===== config.mk =====
export PLATFORM = ihp-sg13g2
export DESIGN_NAME = vliw_wb_stage
export DESIGN_NICKNAME = d
export VERILOG_FILES = /design/src/rtl/vliw_pkg.sv /design/src/rtl/wb_bundle_fifo.sv /design/src/rtl/vliw_wb_stage.sv
export SDC_FILE = /design/constraint.sdc
export NUM_CORES = 1
export LEC_CHECK = 0
export BUFFER_PORTS_ARGS = -buffer_cell sg13g2_buf_2
export CAP_MARGIN = 20
export CELL_PAD_IN_SITES_DETAIL_PLACEMENT = 0
export CELL_PAD_IN_SITES_GLOBAL_PLACEMENT = 2
export CORE_MARGIN = 20
export CORE_UTILIZATION = 40
export DETAILED_ROUTE_END_ITERATION = 8
export GPL_ROUTABILITY_DRIVEN = 0
export PLACE_DENSITY = 0.87
export SKIP_CTS_REPAIR_TIMING = 1
export SLEW_MARGIN = 40
export SYNTH_ARGS = -nofsm -noshare
export SYNTH_HDL_FRONTEND = slang
export SYNTH_SLANG_ARGS = --single-unit

===== constraint.sdc =====
create_clock -name clk -period 3.7 [get_ports clk]
set_input_delay 0.555 -clock clk [delete_from_list [all_inputs] [get_ports clk]]
set_output_delay 0.555 -clock clk [all_outputs]
set_load 0.05 [all_outputs]

===== src/rtl/vliw_pkg.sv =====
// vliw_pkg
//   Shared definitions for the VLIW writeback stage.
//   DATA_W / NUM_REGS are the default register width and register count;
//   REG_ADDR_W is fixed at 5 (32 architectural register names).
//   wb_bundle_t is the two-slot writeback bundle at the default data width.
package vliw_pkg;

  localparam int DATA_W     = 32;
  localparam int NUM_REGS   = 32;
  localparam int REG_ADDR_W = 5;

  typedef struct packed {
    logic                  s1Valid;
    logic [REG_ADDR_W-1:0] s1Rd;
    logic [DATA_W-1:0]     s1Data;
    logic                  s2Valid;
    logic [REG_ADDR_W-1:0] s2Rd;
    logic [DATA_W-1:0]     s2Data;
  } wb_bundle_t;

endpackage


===== src/rtl/wb_bundle_fifo.sv =====
// wb_bundle_fifo
//   Small circular buffer holding writeback bundles between issue and the
//   register-file write port.
// Ports:
//   clk, reset      clock, synchronous active-high reset
//   push, pop       enqueue wrData / dequeue head (ignored when full / empty)
//   flush           empties the buffer; wins over push and pop
//   wrData          incoming bundle
//   rdData          current head (valid while count != 0)
//   count           number of buffered entries
module wb_bundle_fifo
  import vliw_pkg::*;
#(
  parameter int WIDTH = 8,
  parameter int DEPTH = 2,
  localparam int CNT_W = $clog2(DEPTH + 1),
  localparam int PTR_W = (DEPTH > 1) ? $clog2(DEPTH) : 1
) (
  input  logic             clk,
  input  logic             reset,
  input  logic             push,
  input  logic             pop,
  input  logic             flush,
  input  logic [WIDTH-1:0] wrData,
  output logic [WIDTH-1:0] rdData,
  output logic [CNT_W-1:0] count
);

  logic [WIDTH-1:0] mem [DEPTH];
  logic [PTR_W-1:0] wrPtr;
  logic [PTR_W-1:0] rdPtr;
  logic             doWrite;
  logic             doRead;

  function automatic logic [PTR_W-1:0] nextPtr(input logic [PTR_W-1:0] p);
    return (p == PTR_W'(DEPTH - 1)) ? '0 : p + 1'b1;
  endfunction

  assign doWrite = push && !flush && (count < CNT_W'(DEPTH));
  assign doRead  = pop && !flush && (count != '0);
  assign rdData  = mem[rdPtr];

  always_ff @(posedge clk) begin
    if (doWrite) begin
      mem[wrPtr] <= wrData;
    end
  end

  always_ff @(posedge clk) begin
    if (reset || flush) begin
      wrPtr <= '0;
      rdPtr <= '0;
      count <= '0;
    end else begin
      if (doWrite) wrPtr <= nextPtr(wrPtr);
      if (doRead)  rdPtr <= nextPtr(rdPtr);
      case ({doWrite, doRead})
        2'b10:   count <= count + 1'b1;
        2'b01:   count <= count - 1'b1;
        default: count <= count;
      endcase
    end
  end

endmodule


===== src/rtl/vliw_wb_stage.sv =====
// vliw_wb_stage
//   Writeback stage for a two-slot VLIW core. Bundles are buffered, then the
//   head is decoded into per-register write selects and registered onto the
//   register-file port. Writes to r0 are dropped; when both slots target the
//   same register, slot 2 (later in program order) supplies the data.
// Ports:
//   clk, reset                    clock, synchronous active-high reset
//   s1_*/s2_*                     per-slot valid, destination, result
//   in_ready                      buffer has room; bundle accepted when high
//   stall                         hold writeback (no pop)
//   flush                         drop buffered and incoming bundles
//   regWrite1/2, writeData_1/2    per-slot write enable and data
//   decOut                        per-register write select bitmap
//   writeData_sel                 per-register slot select (1 = slot 2)
//   wb_count                      saturating count of register writes
module vliw_wb_stage
  import vliw_pkg::*;
#(
  parameter int DATA_W   = vliw_pkg::DATA_W,
  parameter int NUM_REGS = vliw_pkg::NUM_REGS,
  parameter int DEPTH    = 2
) (
  input  logic                  clk,
  input  logic                  reset,
  input  logic                  s1_valid,
  input  logic                  s2_valid,
  input  logic [4:0]            s1_rd,
  input  logic [4:0]            s2_rd,
  input  logic [DATA_W-1:0]     s1_data,
  input  logic [DATA_W-1:0]     s2_data,
  output logic                  in_ready,
  input  logic                  stall,
  input  logic                  flush,
  output logic                  regWrite1,
  output logic                  regWrite2,
  output logic [DATA_W-1:0]     writeData_1,
  output logic [DATA_W-1:0]     writeData_2,
  output logic [NUM_REGS-1:0]   decOut,
  output logic [NUM_REGS-1:0]   writeData_sel,
  output logic [15:0]           wb_count
);

  localparam int CNT_W = $clog2(DEPTH + 1);
  localparam logic [NUM_REGS-1:0] REG_ONE = NUM_REGS'(1);

  // Same layout as wb_bundle_t, but sized by this instance's DATA_W.
  typedef struct packed {
    logic                  s1Valid;
    logic [REG_ADDR_W-1:0] s1Rd;
    logic [DATA_W-1:0]     s1Data;
    logic                  s2Valid;
    logic [REG_ADDR_W-1:0] s2Rd;
    logic [DATA_W-1:0]     s2Data;
  } bundleT;

  bundleT              inBundle;
  bundleT              headBundle;
  logic [CNT_W-1:0]    fifoCount;
  logic                fifoEmpty;
  logic                doPush;
  logic                doPop;
  logic                rw1Next;
  logic                rw2Next;
  logic [NUM_REGS-1:0] oh1;
  logic [NUM_REGS-1:0] oh2;
  logic [NUM_REGS-1:0] decNext;
  logic [NUM_REGS-1:0] selNext;
  logic [16:0]         wbSum;

  assign inBundle = '{s1Valid: s1_valid, s1Rd: s1_rd, s1Data: s1_data,
                      s2Valid: s2_valid, s2Rd: s2_rd, s2Data: s2_data};

  // in_ready depends only on the buffer occupancy register, so a full
  // buffer never passes a bundle straight through even while popping.
  assign in_ready  = fifoCount < CNT_W'(DEPTH);
  assign fifoEmpty = fifoCount == '0;
  assign doPush    = in_ready && (s1_valid || s2_valid) && !flush;
  assign doPop     = !stall && !fifoEmpty && !flush;

  wb_bundle_fifo #(
    .WIDTH ($bits(bundleT)),
    .DEPTH (DEPTH)
  ) u_fifo (
    .clk    (clk),
    .reset  (reset),
    .push   (doPush),
    .pop    (doPop),
    .flush  (flush),
    .wrData (inBundle),
    .rdData (headBundle),
    .count  (fifoCount)
  );

  always_comb begin
    rw1Next = headBundle.s1Valid && (headBundle.s1Rd != '0);
    rw2Next = headBundle.s2Valid && (headBundle.s2Rd != '0);
    oh1     = REG_ONE << headBundle.s1Rd;
    oh2     = REG_ONE << headBundle.s2Rd;
    decNext = ({NUM_REGS{rw1Next}} & oh1) | ({NUM_REGS{rw2Next}} & oh2);
    // Slot 2 owns any register it writes, which also settles a same-rd clash.
    selNext = {NUM_REGS{rw2Next}} & oh2;
    // A same-rd pair collapses to one bit in decNext, so it counts once.
    wbSum   = {1'b0, wb_count} + 17'($countones(decNext));
  end

  always_ff @(posedge clk) begin
    if (reset) begin
      regWrite1     <= 1'b0;
      regWrite2     <= 1'b0;
      writeData_1   <= '0;
      writeData_2   <= '0;
      decOut        <= '0;
      writeData_sel <= '0;
      wb_count      <= '0;
    end else if (doPop) begin
      regWrite1     <= rw1Next;
      regWrite2     <= rw2Next;
      writeData_1   <= headBundle.s1Data;
      writeData_2   <= headBundle.s2Data;
      decOut        <= decNext;
      writeData_sel <= selNext;
      wb_count      <= wbSum[16] ? 16'hFFFF : wbSum[15:0];
    end else begin
      // Stall, empty or flush: drop the enables, keep the data lines steady.
      regWrite1     <= 1'b0;
      regWrite2     <= 1'b0;
      decOut        <= '0;
      writeData_sel <= '0;
    end
  end

endmodule


===== ihp-sg13g2_excerpts/config.mk =====
# Some lines of ihp-sg13g2/config.mk
# A value set with ?= is a default, which the design's own settings replace.
export DONT_USE_CELLS += \
sg13g2_lgcp_1 \
sg13g2_sighold \
sg13g2_slgcp_1 \
sg13g2_dfrbp_2
export IO_PLACER_V ?= Metal2
export IO_PLACER_H ?= Metal3
export CORE_MARGIN ?= 17.5
export PLACE_DENSITY ?= 0.65
export MIN_ROUTING_LAYER    ?= Metal2
export MAX_ROUTING_LAYER    ?= Metal5

===== ihp-sg13g2_excerpts/tech.lef =====
# Some lines of ihp-sg13g2/lef/sg13g2_tech.lef
LAYER Metal2
  TYPE ROUTING ;
  DIRECTION VERTICAL ;
  PITCH 0.48 ;
  WIDTH 0.20 ;
END Metal2
LAYER Metal3
  TYPE ROUTING ;
  DIRECTION HORIZONTAL ;
  PITCH 0.42 ;
  WIDTH 0.20 ;
END Metal3
LAYER Metal4
  TYPE ROUTING ;
  DIRECTION VERTICAL ;
  PITCH 0.48 ;
  WIDTH 0.20 ;
END Metal4
LAYER Metal5
  TYPE ROUTING ;
  DIRECTION HORIZONTAL ;
  PITCH 0.42 ;
  WIDTH 0.20 ;
END Metal5
# Some lines of ihp-sg13g2/lef/sg13g2_stdcell.lef
SITE CoreSite
  CLASS CORE ;
  SIZE 0.48 BY 3.78 ;
END CoreSite

===== ihp-sg13g2_excerpts/setRC.tcl =====
# Some lines of ihp-sg13g2/setRC.tcl
# kohm/um and pF/um, for estimates until the routed wires are extracted.
set_layer_rc -layer Metal2 -resistance 2.53519E-03 -capacitance 1.69121E-04
set_layer_rc -layer Metal3 -resistance 1.54329E-03 -capacitance 1.82832E-04
set_layer_rc -layer Metal4 -resistance 6.31424E-04 -capacitance 1.66454E-04
set_layer_rc -layer Metal5 -resistance 6.84051E-04 -capacitance 8.57431E-05
set_wire_rc -signal -resistance 2.07259E-03 -capacitance 1.73072E-04
set_wire_rc -clock -resistance 2.48603E-03 -capacitance 1.44812E-04

===== ihp-sg13g2_excerpts/cells.lib =====
/* An excerpt, not the whole library; the values are those that the flow read. Cells: for some kinds
   of gate, the type with the most total area after synthesis of run 1. It also covers part of the
   worst setup path after layout of run 1. Some of that path's arcs have their delay table, in full.
   Of an arc's conditions, only those that set its delay on the path are kept. The other tables are
   samples, cut to their first index points. Everything else is left out. */
/* ihp-sg13g2/lib/sg13g2_stdcell_typ_1p20V_25C.lib */
library (sg13g2_stdcell_typ_1p20V_25C) {
  delay_model : table_lookup;
  capacitive_load_unit (1,pf);
  leakage_power_unit : "1pW";
  time_unit : "1ns";
  voltage_unit : "1V";
  input_threshold_pct_fall : 50;
  input_threshold_pct_rise : 50;
  nom_temperature : 25;
  nom_voltage : 1.2;
  output_threshold_pct_fall : 50;
  output_threshold_pct_rise : 50;
  slew_lower_threshold_pct_fall : 20;
  slew_lower_threshold_pct_rise : 20;
  slew_upper_threshold_pct_fall : 80;
  slew_upper_threshold_pct_rise : 80;
  operating_conditions (sg13g2_stdcell_typ_1p20V_25C) {
    process : 1;
    temperature : 25;
    voltage : 1.2;
  }
  lu_table_template (TIMING_DELAY_7x7ds1) {
    variable_1 : input_net_transition;
    variable_2 : total_output_net_capacitance;
  }
  power_lut_template (passive_POWER_7x1ds1) {
    variable_1 : input_transition_time;
  }
  cell (sg13g2_a22oi_1) {
    area : 10.8486;
    pin (Y) {
      direction : "output";
      function : "!((A1*A2)+(B1*B2))";
      max_capacitance : 0.3;
      timing () {
        related_pin : "A1";
        timing_sense : negative_unate;
        timing_type : combinational;
        when : "(A2 * B1)";
        cell_fall (TIMING_DELAY_7x7ds1) {
          index_1 ("0.0186, 0.0966, 0.174, 0.3294, 0.6408, 1.263, 2.5074");
          index_2 ("0.001, 0.0234, 0.039, 0.0648, 0.108, 0.18, 0.3");
          values ( \
            "0.0444888, 0.13967, 0.203851, 0.309468, 0.486088, 0.779738, 1.26916", \
            "0.0760862, 0.181709, 0.246306, 0.351995, 0.528418, 0.822452, 1.31172", \
            "0.0964667, 0.219119, 0.286968, 0.394017, 0.570446, 0.864198, 1.35382", \
            "0.125164, 0.278817, 0.357611, 0.473245, 0.653671, 0.947439, 1.43627", \
            "0.165257, 0.368365, 0.467166, 0.605635, 0.80794, 1.11461, 1.60538", \
            "0.218782, 0.495993, 0.626001, 0.805434, 1.05386, 1.40935, 1.93562", \
            "0.289321, 0.667657, 0.847273, 1.08691, 1.41549, 1.86299, 2.49097" \
          );
        }
      }
    }
    pin (A1) {
      direction : "input";
      capacitance : 0.00310361;
    }
    pin (A2) {
      direction : "input";
      capacitance : 0.00309569;
    }
    pin (B1) {
      direction : "input";
      capacitance : 0.00303787;
    }
    pin (B2) {
      direction : "input";
      capacitance : 0.00301539;
    }
  }
  cell (sg13g2_buf_1) {
    area : 7.2576;
    cell_leakage_power : 110.317;
    pin (X) {
      direction : "output";
      function : "A";
      max_capacitance : 0.3;
    }
    pin (A) {
      direction : "input";
      capacitance : 0.00226339;
    }
  }
  cell (sg13g2_dfrbpq_1) {
    area : 48.9888;
    cell_leakage_power : 510.516;
    pin (Q) {
      direction : "output";
      function : "IQ";
      max_capacitance : 0.3;
    }
    pin (CLK) {
      direction : "input";
      capacitance : 0.00276968;
      internal_power () {
        rise_power (passive_POWER_7x1ds1) {
          index_1 ("0.0186, 0.0966, 0.174");
          values ( \
            "0.0110468, 0.0106605, 0.0106869" \
          );
        }
      }
    }
    pin (D) {
      direction : "input";
      capacitance : 0.00141962;
    }
    pin (RESET_B) {
      direction : "input";
      capacitance : 0.00508666;
    }
    ff (IQ,IQN) {
      clear : "RESET_B'";
      clocked_on : "CLK";
      next_state : "D";
    }
  }
  cell (sg13g2_mux2_1) {
    area : 18.144;
    cell_leakage_power : 246.339;
    pin (X) {
      direction : "output";
      function : "(!S*A0)+(S*A1)";
      max_capacitance : 0.3;
    }
    pin (A0) {
      direction : "input";
      capacitance : 0.00278055;
    }
    pin (A1) {
      direction : "input";
      capacitance : 0.00288461;
    }
    pin (S) {
      direction : "input";
      capacitance : 0.00505031;
    }
  }
  cell (sg13g2_nand4_1) {
    area : 10.8864;
    pin (Y) {
      direction : "output";
      function : "!(A*B*C*D)";
      max_capacitance : 0.3;
      timing () {
        related_pin : "C";
        timing_sense : negative_unate;
        timing_type : combinational;
        cell_fall (TIMING_DELAY_7x7ds1) {
          index_1 ("0.0186, 0.0966, 0.174, 0.3294, 0.6408, 1.263, 2.5074");
          index_2 ("0.001, 0.0234, 0.039, 0.0648, 0.108, 0.18, 0.3");
          values ( \
            "0.0791897, 0.257114, 0.379621, 0.581898, 0.920276, 1.48483, 2.42468", \
            "0.10484, 0.287102, 0.410026, 0.612881, 0.951772, 1.51633, 2.45636", \
            "0.122763, 0.31317, 0.436788, 0.639716, 0.978718, 1.5433, 2.48382", \
            "0.149237, 0.359991, 0.487556, 0.692292, 1.03187, 1.59691, 2.53813", \
            "0.184844, 0.43981, 0.57861, 0.793643, 1.13878, 1.70466, 2.64554", \
            "0.231357, 0.56474, 0.728882, 0.968928, 1.3381, 1.91894, 2.86522", \
            "0.305536, 0.750595, 0.96008, 1.24848, 1.67121, 2.30329, 3.28792" \
          );
        }
      }
    }
    pin (A) {
      direction : "input";
      capacitance : 0.00287103;
    }
    pin (B) {
      direction : "input";
      capacitance : 0.00301034;
    }
    pin (C) {
      direction : "input";
      capacitance : 0.00302907;
    }
    pin (D) {
      direction : "input";
      capacitance : 0.00299934;
    }
  }
  cell (sg13g2_nor2_1) {
    area : 7.2576;
    cell_leakage_power : 82.9235;
    pin (Y) {
      direction : "output";
      function : "!(A+B)";
      max_capacitance : 0.3;
    }
    pin (A) {
      direction : "input";
      capacitance : 0.00304068;
    }
    pin (B) {
      direction : "input";
      capacitance : 0.00291906;
    }
  }
  cell (sg13g2_xnor2_1) {
    area : 14.5152;
    cell_leakage_power : 194.767;
    pin (Y) {
      direction : "output";
      function : "!(A^B)";
      max_capacitance : 0.3;
      timing () {
        related_pin : "A";
        timing_sense : positive_unate;
        timing_type : combinational;
        when : "B";
        cell_fall (TIMING_DELAY_7x7ds1) {
          index_1 ("0.0186, 0.0966, 0.174, 0.3294, 0.6408, 1.263, 2.5074");
          index_2 ("0.001, 0.0234, 0.039, 0.0648, 0.108, 0.18, 0.3");
          values ( \
            "0.071193, 0.16795, 0.232227, 0.338121, 0.51493, 0.809684, 1.30039", \
            "0.106734, 0.203694, 0.26812, 0.374088, 0.551458, 0.84564, 1.33683", \
            "0.130174, 0.227612, 0.291968, 0.397946, 0.575111, 0.869976, 1.36067", \
            "0.163839, 0.262362, 0.326809, 0.43271, 0.609731, 0.904456, 1.39557", \
            "0.210486, 0.31224, 0.376005, 0.482153, 0.658833, 0.953468, 1.44452", \
            "0.269102, 0.378545, 0.442499, 0.54727, 0.723865, 1.01858, 1.50942", \
            "0.341313, 0.465667, 0.529794, 0.635591, 0.811128, 1.10565, 1.59615" \
          );
        }
      }
    }
    pin (A) {
      direction : "input";
      capacitance : 0.00562179;
    }
    pin (B) {
      direction : "input";
      capacitance : 0.00508831;
    }
  }
}

Word-level counts from Yosys, hierarchy flattened

Memory sizes are Yosys's and may differ from the RTL's. A register that Yosys moved wholly into a read port is not among the register bits.
Cells that the tools add are included.

Register bits: 150
Memory bits (writable): 152
Output and inout bits: 147
Logic and storage cells: 85
Memories: 1

Memory list:

| memory     | depth | width | read ports | clocked after Yosys merged registers in | write ports | line                 | text |
|---|---|---|---|---|---|---|---|
| u_fifo.mem | 2     | 76    | 1          | 1                                       | 1           | wb_bundle_fifo.sv:29 | `logic [WIDTH-1:0] mem [DEPTH];` |

Add/sub/neg operators: 36
Order comparisons: 1
Eq/ne operators: 2
Shift operators: 2
Muxes and demuxes: 8
Bitwise gates (word level): 4
Reductions and logical operators: 21

Operator list:

| operator                                                               | count |
|---|---|
| 32-bit bitwise AND                                                     | 2 |
| 1-bit by 5-bit << shifter with 32-bit output (first input constant)    | 2 |
| 1-bit by 1-bit adder with 2-bit output                                 | 16 |
| 32-bit bitwise OR                                                      | 1 |
| 2-bit by 2-bit adder with 3-bit output                                 | 8 |
| 16-bit by 6-bit adder with 17-bit output                               | 1 |
| 3-bit by 3-bit adder with 4-bit output                                 | 4 |
| 16-bit two-way mux                                                     | 1 |
| 4-bit by 4-bit adder with 5-bit output                                 | 2 |
| 1-bit logical AND                                                      | 10 |
| 5-bit nonzero test                                                     | 2 |
| 5-bit by 5-bit adder with 6-bit output                                 | 1 |
| 1-bit two-way mux                                                      | 6 |
| 2-bit one-hot mux with 2 select lines                                  | 1 |
| 2-bit nonzero test                                                     | 2 |
| 1-bit zero test                                                        | 3 |
| 1-bit adder (second input constant)                                    | 2 |
| 2-bit by 1-bit adder with 2-bit output (second input constant)         | 1 |
| 2-bit by 1-bit equality test with 1-bit output (second input constant) | 1 |
| 2-bit equality test (second input constant)                            | 1 |
| 2-bit zero test                                                        | 1 |
| 1-bit logical OR                                                       | 2 |
| 2-bit less-than comparator (second input constant)                     | 1 |
| 2-bit OR reduction                                                     | 1 |
| other kinds (2)                                                        | 2 |

Depth between registers and ports, before layout

Gate-level depths: netlist of run 1.

Depth after elaboration: 11
Mapped depth: 25
Depth with buffers taken out: 16

Modules after synthesis

From an unflattened synthesis of run 1, not the netlist that was laid out.

Cells, all modules: 1359
Area, all modules: 26999.2 um^2

Modules (own cells, without submodules):

| module         | instances | cells an instance | area an instance (um^2) | sequential area each (um^2) |
|---|---|---|---|---|
| vliw_wb_stage  | 1         | 926               | 14211.4                 | 7054.4 |
| wb_bundle_fifo | 1         | 433               | 12787.9                 | 7691.2 |

Least setup slack after synthesis of run 1

OpenSTA, ideal clock, no wires.

Path kind: register to register
Start point: register (tool-made name)
End point: register wb_count[10]
Data arrival time: 2837 ps
Required time: 3562 ps
Setup slack: 724 ps
Cell stages (with the launch flop): 22
Path buffers: 6
Cells stage by stage: dfrbpq_1 -> buf_16 -> buf_16 -> mux2_1 -> buf_2 -> xor2_1 -> nand3b_1 -> mux2_1 -> xnor2_1 -> xnor2_1 -> xnor2_1 -> mux2_1 -> a221oi_1 -> a221oi_1 -> buf_2 -> or4_1 -> nand4_1 -> a221oi_1 -> a21o_1 -> buf_8 -> buf_16 -> a221oi_1

RTL lines:

| item                   | line                 | text |
|---|---|---|
| end signal: assignment | vliw_wb_stage.sv:122 | `wb_count <= wbSum[16] ? 16'hFFFF : wbSum[15:0];` |
| end: declaration       | vliw_wb_stage.sv:40  | `output logic [15:0] wb_count` |

Use of the excerpt's cells after synthesis of run 1

Instances and area:

| cell                          | count | total area (um^2) |
|---|---|---|
| dfrbpq_1                      | 301   | 14745.6 |
| mux2_1                        | 229   | 4155.0 |
| nor2_1                        | 240   | 1741.8 |
| buf_1                         | 81    | 587.9 |
| xnor2_1                       | 30    | 435.5 |
| a22oi_1                       | 30    | 325.5 |
| nand4_1                       | 6     | 65.3 |
| types not in the excerpt (31) | 477   | 4811.8 |
| total                         | 1394  | 26868.3 |

Worst setup path after layout of run 1, arc by arc

Extracted parasitics: loads include the wires, and delays are computed at the effective capacitance, not at the whole load.

Path kind: register to register
Launch clock arrival: 0.3075 ns

Arc by arc:

| cell     | pins     | edges        | wire delay to the input (ns) | input slew (ns) | fanout | load capacitance (pF) | arc delay (ns) |
|---|---|---|---|---|---|---|---|
| dfrbpq_1 | CLK -> Q | rise -> fall | 0.0000                       | 0.0245          | 8      | 0.0291                | 0.2244 |
| buf_2    | A -> X   | fall -> fall | 0.0001                       | 0.0946          | 7      | 0.0301                | 0.1361 |
| buf_2    | A -> X   | fall -> fall | 0.0003                       | 0.0591          | 7      | 0.0353                | 0.1263 |
| nor3_1   | A -> Y   | fall -> rise | 0.0001                       | 0.0665          | 2      | 0.0100                | 0.1726 |
| a22oi_1  | A1 -> Y  | rise -> fall | 0.0002                       | 0.1611          | 4      | 0.0176                | 0.1816 |
| or2_1    | B -> X   | fall -> fall | 0.0002                       | 0.1417          | 4      | 0.0175                | 0.1800 |
| a221oi_1 | B1 -> Y  | fall -> rise | 0.0001                       | 0.0725          | 2      | 0.0147                | 0.2377 |
| or3_1    | B -> X   | rise -> rise | 0.0003                       | 0.2461          | 3      | 0.0130                | 0.1812 |
| and3_1   | A -> X   | rise -> rise | 0.0001                       | 0.0665          | 5      | 0.0222                | 0.1812 |
| nor2_1   | B -> Y   | rise -> fall | 0.0003                       | 0.1070          | 2      | 0.0112                | 0.0808 |
| xor2_1   | A -> X   | fall -> fall | 0.0001                       | 0.0708          | 1      | 0.0062                | 0.1216 |
| xnor2_1  | A -> Y   | fall -> fall | 0.0000                       | 0.0884          | 4      | 0.0219                | 0.1931 |
| o21ai_1  | A1 -> Y  | fall -> rise | 0.0002                       | 0.1451          | 3      | 0.0137                | 0.2014 |
| or4_1    | C -> X   | rise -> rise | 0.0001                       | 0.1776          | 1      | 0.0070                | 0.1484 |
| nand4_1  | B -> Y   | rise -> fall | 0.0001                       | 0.0436          | 2      | 0.0101                | 0.1528 |
| a221oi_1 | B1 -> Y  | fall -> rise | 0.0001                       | 0.1488          | 3      | 0.0125                | 0.2420 |
| a21o_2   | B1 -> X  | rise -> rise | 0.0001                       | 0.2156          | 4      | 0.0189                | 0.1557 |
| buf_1    | A -> X   | rise -> rise | 0.0003                       | 0.0559          | 6      | 0.0237                | 0.1323 |
| nand4_1  | C -> Y   | rise -> fall | 0.0001                       | 0.1028          | 1      | 0.0049                | 0.1378 |
| a221oi_1 | A2 -> Y  | fall -> rise | 0.0000                       | 0.1052          | 1      | 0.0030                | 0.1693 |

Data arrival time: 3.6666 ns
Required time: 3.8699 ns
Setup slack: 0.2033 ns

==> results_dict.tcl, run 1 <==
set metrics [dict create \
    status "completed" \
    yosys_register_bits 301 \
    cellPowerDensity_mw_per_mm2 266 \
    htree_levels 3 \
    clock.fmax_mhz 286 \
    grt_remaining_overflow 0 \
    wl_per_cell_um 27.6 \
    grt_pass1_vias 11700 \
    slew_viol_final 0 \
    first_pass_iters 4 \
    start_util 0.410 \
    synthFlopType "dfrbpq_1" \
    finalSetupViolCount 0 \
    vias_per_cell 5.48 \
    hold_slack_ns 0.312 \
    synth.largest_area_cell "dfrbpq_1" \
    numClockSinks 301 \
    fp.dieW_um 299 \
    crit_path_end_kind "flip-flop" \
    final.period_utilization 0.945 \
    synth_cell_types 38 \
    cts_tree "built" \
    dieHeight_um 299 \
    n_antenna_cell 0 \
    hold_viol_final 0 \
    syn_to_final_growth_pct 22.6 \
    ioPinCount 227 \
    metal2Wirelength_mm 29.0 \
    min_path_type "flip-flop to flip-flop" \
    cts_buffers 47 \
    metal4RoutedLength_um 993 \
    drive_gt1_frac 0.152 \
    via_count 10800 \
    timing.max_cap.violations 0 \
    tightest_slew_ns 0.614 \
    yosys.area.top_type_share 0.549 \
    power.leakage_nw 2230 \
    cp.required_ns 3.87 \
    endpoint "wb_count[10]" \
    drc 0 \
    path_class "flip-flop to flip-flop" \
    wl_metal3_mm 24.5 \
    r2r_cells 19 \
    seq_area_mm2 0.0147 \
    maxSlewHeadroom 0.755 \
    rows 67 \
    grt_max_degree 9 \
    synth-warning-count 1 \
    final_nets 2057 \
    syn_inst 1394 \
    netlist_top_cells_area "dfrbpq_1 (55%), mux2_1 (15%), nor2_1 (6.5%), nor3_1 (2.9%), buf_1 (2.2%)" \
    syn_area_per_cell_um2 19.3 \
    final_util 0.503 \
    fillers 3697 \
    cts_buffer_depth 3 \
    vdd_drop_max_uv 5330 \
    r2r_slack_ns 0.20 \
    dieArea_mm2 0.0895 \
    layout_min_cycle_time_ns 3.50 \
    core-area_mm2 0.0655 \
    fin_skew_ns 0.00914 \
    cts-root-buf "buf_8" \
    worstPathArrival_ns 3.67 \
    reg2reg_to "wb_count[10]" \
    syn_area_mm2 0.0269 \
    grt_pass1_wl_mm 82.0 \
    fanout_violations 0 \
    antenna_found_initial 0 \
    multiInputGateArea_mm2 0.0108 \
    nWellTaps 0 \
    total_power_mw 8.77 \
    path_clk_slew_ns 0.03 \
    port_buffers 224 \
    place_hpwl_mm 43.7 \
    drtAntennaViolNets 0 \
    grt.total_usage 0.0783 \
    first_iter_violations 553 \
    insertion_delay_ns 0.31 \
    crit_fanout 8 \
    start_kind "flip-flop" \
    routed_wl_mm 54.5 \
    seq_area_frac_synth 0.549 \
]
layer usage:
metal | GRT usage | part of all wire
Metal5 | 0 | 0.000055
Metal4 | 0.000527 | 0.018
Metal3 | 0.129 | 0.45
Metal2 | 0.190 | 0.53
logic make-up (layout without fill, tap and decap cells):
kind of cell | after synthesis | count (layout) | share of synthesized area
flip-flops | 301 | 301 | 0.549
buffers and inverters | 145 | 428 | 0.0480
multiplexers | 229 | 229 | 0.155
AO/OA/AOI/OAI | 146 | 146 | 0.0585
XOR/XNOR | 37 | 37 | 0.0200
other | 2 | 303 | 0.000540
AND/OR/NAND/NOR | 534 | 534 | 0.169
critical path: stages, from the launching register on:
cell and delay [ns]:
dfrbpq_1 0.22, buf_2 0.14, buf_2 0.13, nor3_1 0.17
a22oi_1 0.18, or2_1 0.18, a221oi_1 0.24, or3_1 0.18
and3_1 0.18, nor2_1 0.08, xor2_1 0.12, xnor2_1 0.19
o21ai_1 0.20, or4_1 0.15, nand4_1 0.15, a221oi_1 0.24
a21o_2 0.16, buf_1 0.13, nand4_1 0.14, a221oi_1 0.17
sequential cells by signal, summed over array words and instances, names as in the netlist, named ones only:
name and flops:
decOut 31, u_fifo.count 2, wb_count 16, writeData_2 32, u_fifo.rdPtr 1, u_fifo.mem 152, regWrite2 1, u_fifo.wrPtr 1
writeData_1 32, regWrite1 1, writeData_sel 31
worst min path at each step:
stage	startpoint	slack [ns]	end	depth (start not counted)
6_report	writeData_1[9]	0.31	writeData_1[9]	2
5_1_grt	u_fifo.mem[1][24]	0.32	u_fifo.mem[1][24]	1
4_1_cts	writeData_1[20]	0.31	writeData_1[20]	2
3_5_place_dp	writeData_1[10]	0.30	writeData_1[10]	2
3_3_place_gp	writeData_1[27]	0.30	writeData_1[27]	2
2_1_floorplan	u_fifo.mem[0][0]	0.30	u_fifo.mem[0][0]	1
cells in the final DEF, fill, tap and decap left out, types with 2 or more instances in the layout:
master | synthesis | layout
xor2_1 | 7 | 7
or2_1 | 15 | 15
a21o_2 | 0 | 3
a22oi_1 | 30 | 30
or3_1 | 7 | 7
tielo | 1 | 2
inv_1 | 25 | 25
nor2b_2 | 5 | 5
a221oi_1 | 19 | 19
mux2_1 | 229 | 228
buf_8 | 2 | 10
xnor2_1 | 30 | 30
nand3b_1 | 7 | 7
nand2_1 | 40 | 40
a21o_1 | 19 | 16
nor3_2 | 2 | 2
nor2b_1 | 21 | 21
o21ai_1 | 35 | 35
a21oi_2 | 4 | 4
tiehi | 1 | 301
nor2_2 | 2 | 2
nor2_1 | 240 | 240
dfrbpq_1 | 301 | 301
a21oi_1 | 39 | 39
and3_1 | 7 | 7
nand3_1 | 22 | 22
and2_1 | 38 | 37
buf_1 | 81 | 123
and4_1 | 10 | 10
nor4_2 | 1 | 2
buf_16 | 4 | 40
nand2b_1 | 13 | 13
nand4_1 | 6 | 6
buf_2 | 26 | 230
nor3_1 | 87 | 87
nor4_1 | 9 | 8
where the power goes:
part,internal [mW],switching (mW)
clock network,1.76,0.932
logic,0.492,0.504
registers,4.91,0.170
cell usage after synthesis (2+ instances only):
library cell and instances:
nor2_1 240, buf_4 7, nand2b_1 13, nand3_1 22
nor4_1 9, xnor2_1 30, or2_1 15, inv_1 25
buf_8 2, a21oi_2 4, and3_1 7, nand4_1 6
mux2_1 229, nor2b_2 5, a21oi_1 39, buf_16 4
buf_1 81, buf_2 26, xor2_1 7, nor3_1 87
and2_1 38, a21o_1 19, a221oi_1 19, nor2_2 2
o21ai_1 35, dfrbpq_1 301, and4_1 10, nor2b_1 21
or3_1 7, nand2_1 40, nor3_2 2, nand3b_1 7
a22oi_1 30
final cells by class:
type                            instances  area share
Multi-Input combinational cell        946       0.329
Timing Repair Buffer                  353      0.0904
Inverter                               25     0.00413
Clock buffer                           50      0.0622
Tie cell                              303      0.0667
Sequential cell                       301       0.448
stage by stage:
stage	TNS [ns]	setup WS, ns	cell area [µm²]	std cells
finish	0	0.203	32900	1978
global route	-0.0264	-0.0229	32900	1978
CTS	0	0.0870	32800	1963
detailed placement	0	0.0995	30800	1913
global placement	0	0.239	30800	1913
floorplan	0	0.724	29100	1695
No activity file was read; power rests on OpenSTA's default activity.
==> inputs of run 2 (changes only) <==
--- a/config.mk
+++ b/config.mk
@@ -9,7 +9,7 @@
 export CAP_MARGIN = 20
 export CELL_PAD_IN_SITES_DETAIL_PLACEMENT = 0
 export CELL_PAD_IN_SITES_GLOBAL_PLACEMENT = 2
-export CORE_MARGIN = 20
+export CORE_MARGIN = 18
 export CORE_UTILIZATION = 40
 export DETAILED_ROUTE_END_ITERATION = 8
 export GPL_ROUTABILITY_DRIVEN = 0
==> run 2 against run 1 <==
Global-route usage is 0.12 points higher. Sequential cell count is the same. First-iteration DRC count shrank 16%. Cell count unchanged. Core utilization shrank 0.72 points. Sequential share of layout area about the same. Wire length is 2.2% lower. Non-clock buffer count did not move. Clock-buffer cell count is the same. Setup slack better by 0.12 ns.
==> results_dict.tcl, run 2 (synthesized netlist as in run 1, its figures left out) <==
set metrics [dict create \
    place_area_mm2 0.0308 \
    critPathMaxStageDelay_ns 0.25 \
    drive_gt1_frac 0.151 \
    worstPathArrival_ns 3.55 \
    critPathSlowestCell "mux2_1" \
    htree_levels 3 \
    antenna_found_initial 0 \
    cts_buffer_depth 3 \
    insertion_delay_ns 0.33 \
    grt.total_usage 0.0795 \
    dieArea_mm2 0.0871 \
    power.leakage_nw 2280 \
    via_count 10900 \
    cts_tree "built" \
    numClockSinks 301 \
    final_nets 2057 \
    final_util 0.496 \
    timing.max_cap.violations 0 \
    reg_top3 "u_fifo.mem (152), writeData_1 (32), writeData_2 (32)" \
    final_cells 1978 \
    rows 68 \
    vdd_drop_max_uv 3130 \
    critical_path_buf_inv_count 4 \
    layout_min_cycle_time_ns 3.37 \
    grt_setup_unrepaired "false" \
    crit_path_end_kind "flip-flop" \
    dieHeight_um 295 \
    cts_buffers 47 \
    fanout_violations 0 \
    largest_reg_flops 152 \
    fin_skew_ns 0.0166 \
    postLayoutCellArea_mm2 0.0330 \
    cellPowerDensity_mw_per_mm2 266 \
    clock.fmax_mhz 296 \
    status "completed" \
    grt_pass1_vias 11600 \
    drc 0 \
    mostFrequentLayoutCells "dfrbpq_1 (301), tiehi (301), nor2_1 (240)" \
    crit_fanout 8 \
    routed_wl_mm 53.3 \
    min_path_type "flip-flop to flip-flop" \
    finalSetupViolCount 0 \
    tightest_slew_ns 0.417 \
    wl_per_cell_um 27.0 \
    drtAntennaViolNets 0 \
    cpMostUsedCell "xnor2_1" \
    fp.dieW_um 295 \
    dp_cells 1920 \
    first_iter_violations 464 \
    ioPinCount 227 \
    hold_viol_final 0 \
    regMostFlops "u_fifo.mem" \
    slew_viol_final 0 \
    path_class "flip-flop to flip-flop" \
    start_kind "flip-flop" \
    grt_max_degree 9 \
    path_clk_slew_ns 0.03 \
    cp.required_ns 3.88 \
    crit_path_cell_trace "buf_8 -> buf_1 -> buf_1 -> mux2_1 -> and2_1 -> a221oi_1 -> xnor2_1 -> xnor2_1 -> xnor2_1 -> xor2_1 -> xnor2_1 -> o21ai_1 -> or4_1 -> nand4_1 -> a221oi_1 -> a21o_2 -> buf_2 -> nand3_1 -> a221oi_1" \
    grt_pass1_wl_mm 80.5 \
    grt_remaining_overflow 0 \
    start_util 0.404 \
    final.period_utilization 0.912 \
    core-area_mm2 0.0665 \
    vias_per_cell 5.51 \
    syn_to_final_growth_pct 22.7 \
    maxSlewHeadroom 0.834 \
    nWellTaps 0 \
    n_antenna_cell 0 \
    cts-root-buf "buf_8" \
    port_buffers 224 \
    critPathTopFamily "compound AO/OA/AOI/OAI gates" \
    place_hpwl_mm 42.4 \
    first_pass_iters 4 \
    finalSetupTns_ns 0 \
]
[run 2: path summary, 6_finish.rpt]
check	start	to	slack [ns]	depth (start not counted)
setup / recovery	flip-flop	wb_count[14]	0.33	19
hold / removal	writeData_1[10]	writeData_1[10]	0.31	2
setup reg to reg	flip-flop	wb_count[14]	0.33	19
hold reg to reg	writeData_1[10]	writeData_1[10]	0.31	2
[run 2: layout make-up]
cell class	count	area [µm²]
flip-flops and latches	301	14700
tie cells	303	2200
multi-input cells	946	10800
inverters	25	136
fillers	3803	33500
clock buffers	50	2050
repair buffers	353	2990
[run 2: where the power goes]
part	internal, mW	total [mW]	switching (mW)
Sequential	4.91	5.07	0.163
Combinational	0.493	0.995	0.502
Clock	1.76	2.70	0.933
[run 2: metrics by stage]
step / power [mW] / hold slack (ns) / setup slack (ns)
CTS: 8.81 / 0.314 / 0.111
global placement: 6.07 / 0.302 / 0.244
finish: 8.76 / 0.309 / 0.327
floorplan: 5.84 / 0.299 / 0.724
global route: 9.08 / 0.318 / 0.0328
detailed placement: 6.09 / 0.303 / 0.151
[run 2: worst min-delay path: stages, from the launching register on]
cell and delay, ns:
dfrbpq_1 0.17, nor2_1 0.06, nor3_1 0.04
[run 2: layer usage]
layer,vias up,global-route usage,routed length [µm]
Metal3,135,0.131,24100
Metal5,-,0,49
Metal4,4,0.000739,952
Metal2,4872,0.192,28200
Metal1,5882,-,-
==> inputs of run 3 (changes only) <==
--- a/config.mk
+++ b/config.mk
@@ -5,15 +5,16 @@
 export SDC_FILE = /design/constraint.sdc
 export NUM_CORES = 1
 export LEC_CHECK = 0
+export ABC_AREA = 1
 export BUFFER_PORTS_ARGS = -buffer_cell sg13g2_buf_2
 export CAP_MARGIN = 20
 export CELL_PAD_IN_SITES_DETAIL_PLACEMENT = 0
 export CELL_PAD_IN_SITES_GLOBAL_PLACEMENT = 2
 export CORE_MARGIN = 18
-export CORE_UTILIZATION = 40
+export CORE_UTILIZATION = 38
 export DETAILED_ROUTE_END_ITERATION = 8
 export GPL_ROUTABILITY_DRIVEN = 0
-export PLACE_DENSITY = 0.87
+export PLACE_DENSITY = 0.88
 export SKIP_CTS_REPAIR_TIMING = 1
 export SLEW_MARGIN = 40
 export SYNTH_ARGS = -nofsm -noshare
==> run 3 against run 2 <==
The run now ends with negative setup slack unresolved. Sequential share of layout area fell by 0.59 points. Core utilization fell by 0.60 points. Clock power barely moved. Combinational power fell by 12%. Setup slack got worse by 0.38 ns. Sequential power fell by 2%. Via count rose by 11%. Critical endpoint is now wb_count[11]. Largest cell class unchanged. Largest power group unchanged.
==> results_dict.tcl, run 3 <==
set metrics [dict create \
    synth-simple-area-share 0.203 \
    synth_xor_area_frac 0.0184 \
    grt_pass1_vias 12500 \
    maxSlewHeadroom 0.834 \
    cts_tree "built" \
    r2r_slack_ns -0.05 \
    metal2Wirelength_mm 30.2 \
    start_util 0.382 \
    r2r_cells 37 \
    drtAntennaViolNets 0 \
    finalWorstSetupSlack_ns -0.0489 \
    yosys.area.top_type_share 0.566 \
    synth.largest_area_cell "dfrbpq_1" \
    place_hpwl_mm 43.2 \
    cellPowerDensity_mw_per_mm2 256 \
    yosys_register_bits 301 \
    seq_area_frac_synth 0.566 \
    path_clk_slew_ns 0.03 \
    synth_cell_types 35 \
    drc 0 \
    p_int_mw 6.96 \
    reg2reg_to "wb_count[11]" \
    slew_viol_final 0 \
    grt_max_degree 9 \
    vdd_drop_max_uv 6360 \
    p_sw_frac 0.186 \
    start_kind "flip-flop" \
    switchingPower_mw 1.60 \
    layout_min_cycle_time_ns 3.75 \
    final_nets 2411 \
    place_ws_ns -0.178 \
    worstPathArrival_ns 3.95 \
    syn_area_per_cell_um2 15.9 \
    first_iter_violations 513 \
    dieHeight_um 298 \
    fin_skew_ns 0.0141 \
    power_frac_comb 0.102 \
    critPathMaxStageDelay_ns 0.24 \
    timing.max_cap.violations 0 \
    synth-compound-area-share 0.144 \
    wl_metal3_mm 23.0 \
    power.leakage_nw 2330 \
    via_count 12100 \
    antenna_found_initial 0 \
    failed_checks "negative setup slack" \
    cts_buffer_depth 3 \
    wl_per_cell_um 23.2 \
    critPathSlowestCell "dfrbpq_2" \
    fp.dieW_um 298 \
    path_class "flip-flop to flip-flop" \
    synth_comb_area_leader "simple AND/OR/NAND/NOR gates" \
    pwr-share-clk 0.318 \
    tightest_slew_ns 0.415 \
    largest_reg_flops 152 \
    first_pass_iters 4 \
    dieArea_mm2 0.0887 \
    port_buffers 224 \
    synth-warning-count 1 \
    crit_path_end_kind "flip-flop" \
    synthFlopType "dfrbpq_1" \
    routed_wl_mm 54.2 \
    syn_to_final_growth_pct 28.2 \
    synth_commonest_cells "dfrbpq_1 (301), nand2_1 (249), o21ai_1 (233), a21oi_1 (160), inv_1 (148)" \
    reg_top3 "u_fifo.mem (152), writeData_1 (32), writeData_2 (32)" \
    finalSetupTns_ns -0.203 \
    finalSetupViolCount 7 \
    mostFrequentLayoutCells "tiehi (301), dfrbpq_1 (300), buf_2 (236)" \
    htree_levels 3 \
    grt_setup_unrepaired "true" \
    fanout_violations 0 \
    seqPwrFrac 0.580 \
    cp.required_ns 3.91 \
    final.period_utilization 1.01 \
    ioPinCount 227 \
    drive_gt1_frac 0.185 \
    grt.total_usage 0.0778 \
    n_antenna_cell 0 \
    vias_per_cell 5.19 \
    crit_fanout 8 \
    final_common_cell "tiehi" \
    rows 69 \
    yosysMostFrequentCell "dfrbpq_1" \
    nWellTaps 0 \
    cpMostUsedCell "nand3_1" \
    metal4RoutedLength_mm 1.08 \
    grt_remaining_overflow 0 \
    insertion_delay_ns 0.33 \
    endpoint "wb_count[11]" \
    clock.fmax_mhz 267 \
    syn_inst 1634 \
    status "finished with violations" \
    core-area_mm2 0.0682 \
    min_path_type "flip-flop to flip-flop" \
    cts-root-buf "buf_8" \
    syn_area_mm2 0.0261 \
    grt_pass1_wl_mm 81.7 \
    netlist_top_cells_area "dfrbpq_1 (57%), o21ai_1 (8.1%), nand2_1 (6.9%), a21oi_1 (5.6%), inv_1 (3.1%)" \
    cts_buffers 47 \
    synth.area.mux_share 0.000696 \
    regMostFlops "u_fifo.mem" \
    numClockSinks 301 \
    hold_viol_final 0 \
]
[run 3: cell count changes in the layout (fill, tap and decap cells not counted), moves of 74 or more]
cell	before	now
nand2_1	40	223
buf_1	123	197
inv_1	25	144
nor2_1	240	95
a21oi_1	38	153
nand2_2	0	74
mux2_1	229	1
o21ai_1	35	233
[run 3: cells by family after synthesis]
family / Yosys count
flip-flops: 301
multiplexers: 1
AND/OR/NAND/NOR: 635
buffers and inverters: 253
AO/OA/AOI/OAI: 409
other: 2
XOR/XNOR: 33
[run 3: through the flow]
step / util / hold WS (ns) / instance area [µm²] / cells / total power [mW]
final: 0.490 / 0.283 / 33400 / 2332 / 8.56
after global routing: 0.490 / 0.298 / 33400 / 2332 / 8.87
after CTS: 0.479 / 0.288 / 32700 / 2276 / 8.54
after detailed placement: 0.449 / 0.279 / 30600 / 2226 / 5.80
after global placement: 0.449 / 0.275 / 30600 / 2226 / 5.77
after floorplan: - / 0.266 / 28200 / 1935 / 5.58
[run 3: final cells by class]
cell class | count | area (µm²)
Inverter | 157 | 893
Tie cell | 303 | 2200
Timing Repair Buffer | 443 | 3770
Clock buffer | 50 | 2050
Sequential cell | 301 | 14700
Fill cell | 4100 | 34800
Multi-Input combinational cell | 1078 | 9750
[run 3: worst min-delay path by stage]
stage | from | to | slack [ns] | depth (start not counted)
after detailed placement | u_fifo.mem[0][39] | u_fifo.mem[0][39] | 0.28 | 2
after CTS | u_fifo.mem[0][11] | u_fifo.mem[0][11] | 0.29 | 2
after floorplan | u_fifo.mem[1][34] | u_fifo.mem[1][34] | 0.27 | 2
final | u_fifo.mem[0][11] | u_fifo.mem[0][11] | 0.28 | 2
after global routing | u_fifo.mem[0][50] | u_fifo.mem[0][50] | 0.30 | 2
after global placement | u_fifo.mem[0][59] | u_fifo.mem[0][59] | 0.28 | 2
[run 3: routing by layer]
layer   global-route usage  share of wire  vias to the layer above
Metal1                   -              -                     6629
Metal4             0.00309          0.020                        0
Metal3               0.122           0.42                      128
Metal5                   0              0                        -
Metal2               0.194           0.56                     5351
[run 3: critical path: cells and delay by family, from the launching register on]
kind / cells / cell delay, ns
simple gates: 28 / 2.47
buf+inv: 5 / 0.52
compound gates: 4 / 0.44
flops: 1 / 0.24
[run 3: power by group through the flow]
stage / registers (mW) / logic [mW] / clock network, mW
3_5_place_dp: 5.00 / 0.797 / 0
2_1_floorplan: 5.00 / 0.579 / 0
3_3_place_gp: 4.99 / 0.779 / 0
4_1_cts: 4.97 / 0.802 / 2.77
6_report: 4.96 / 0.877 / 2.72
5_1_grt: 4.99 / 0.981 / 2.90
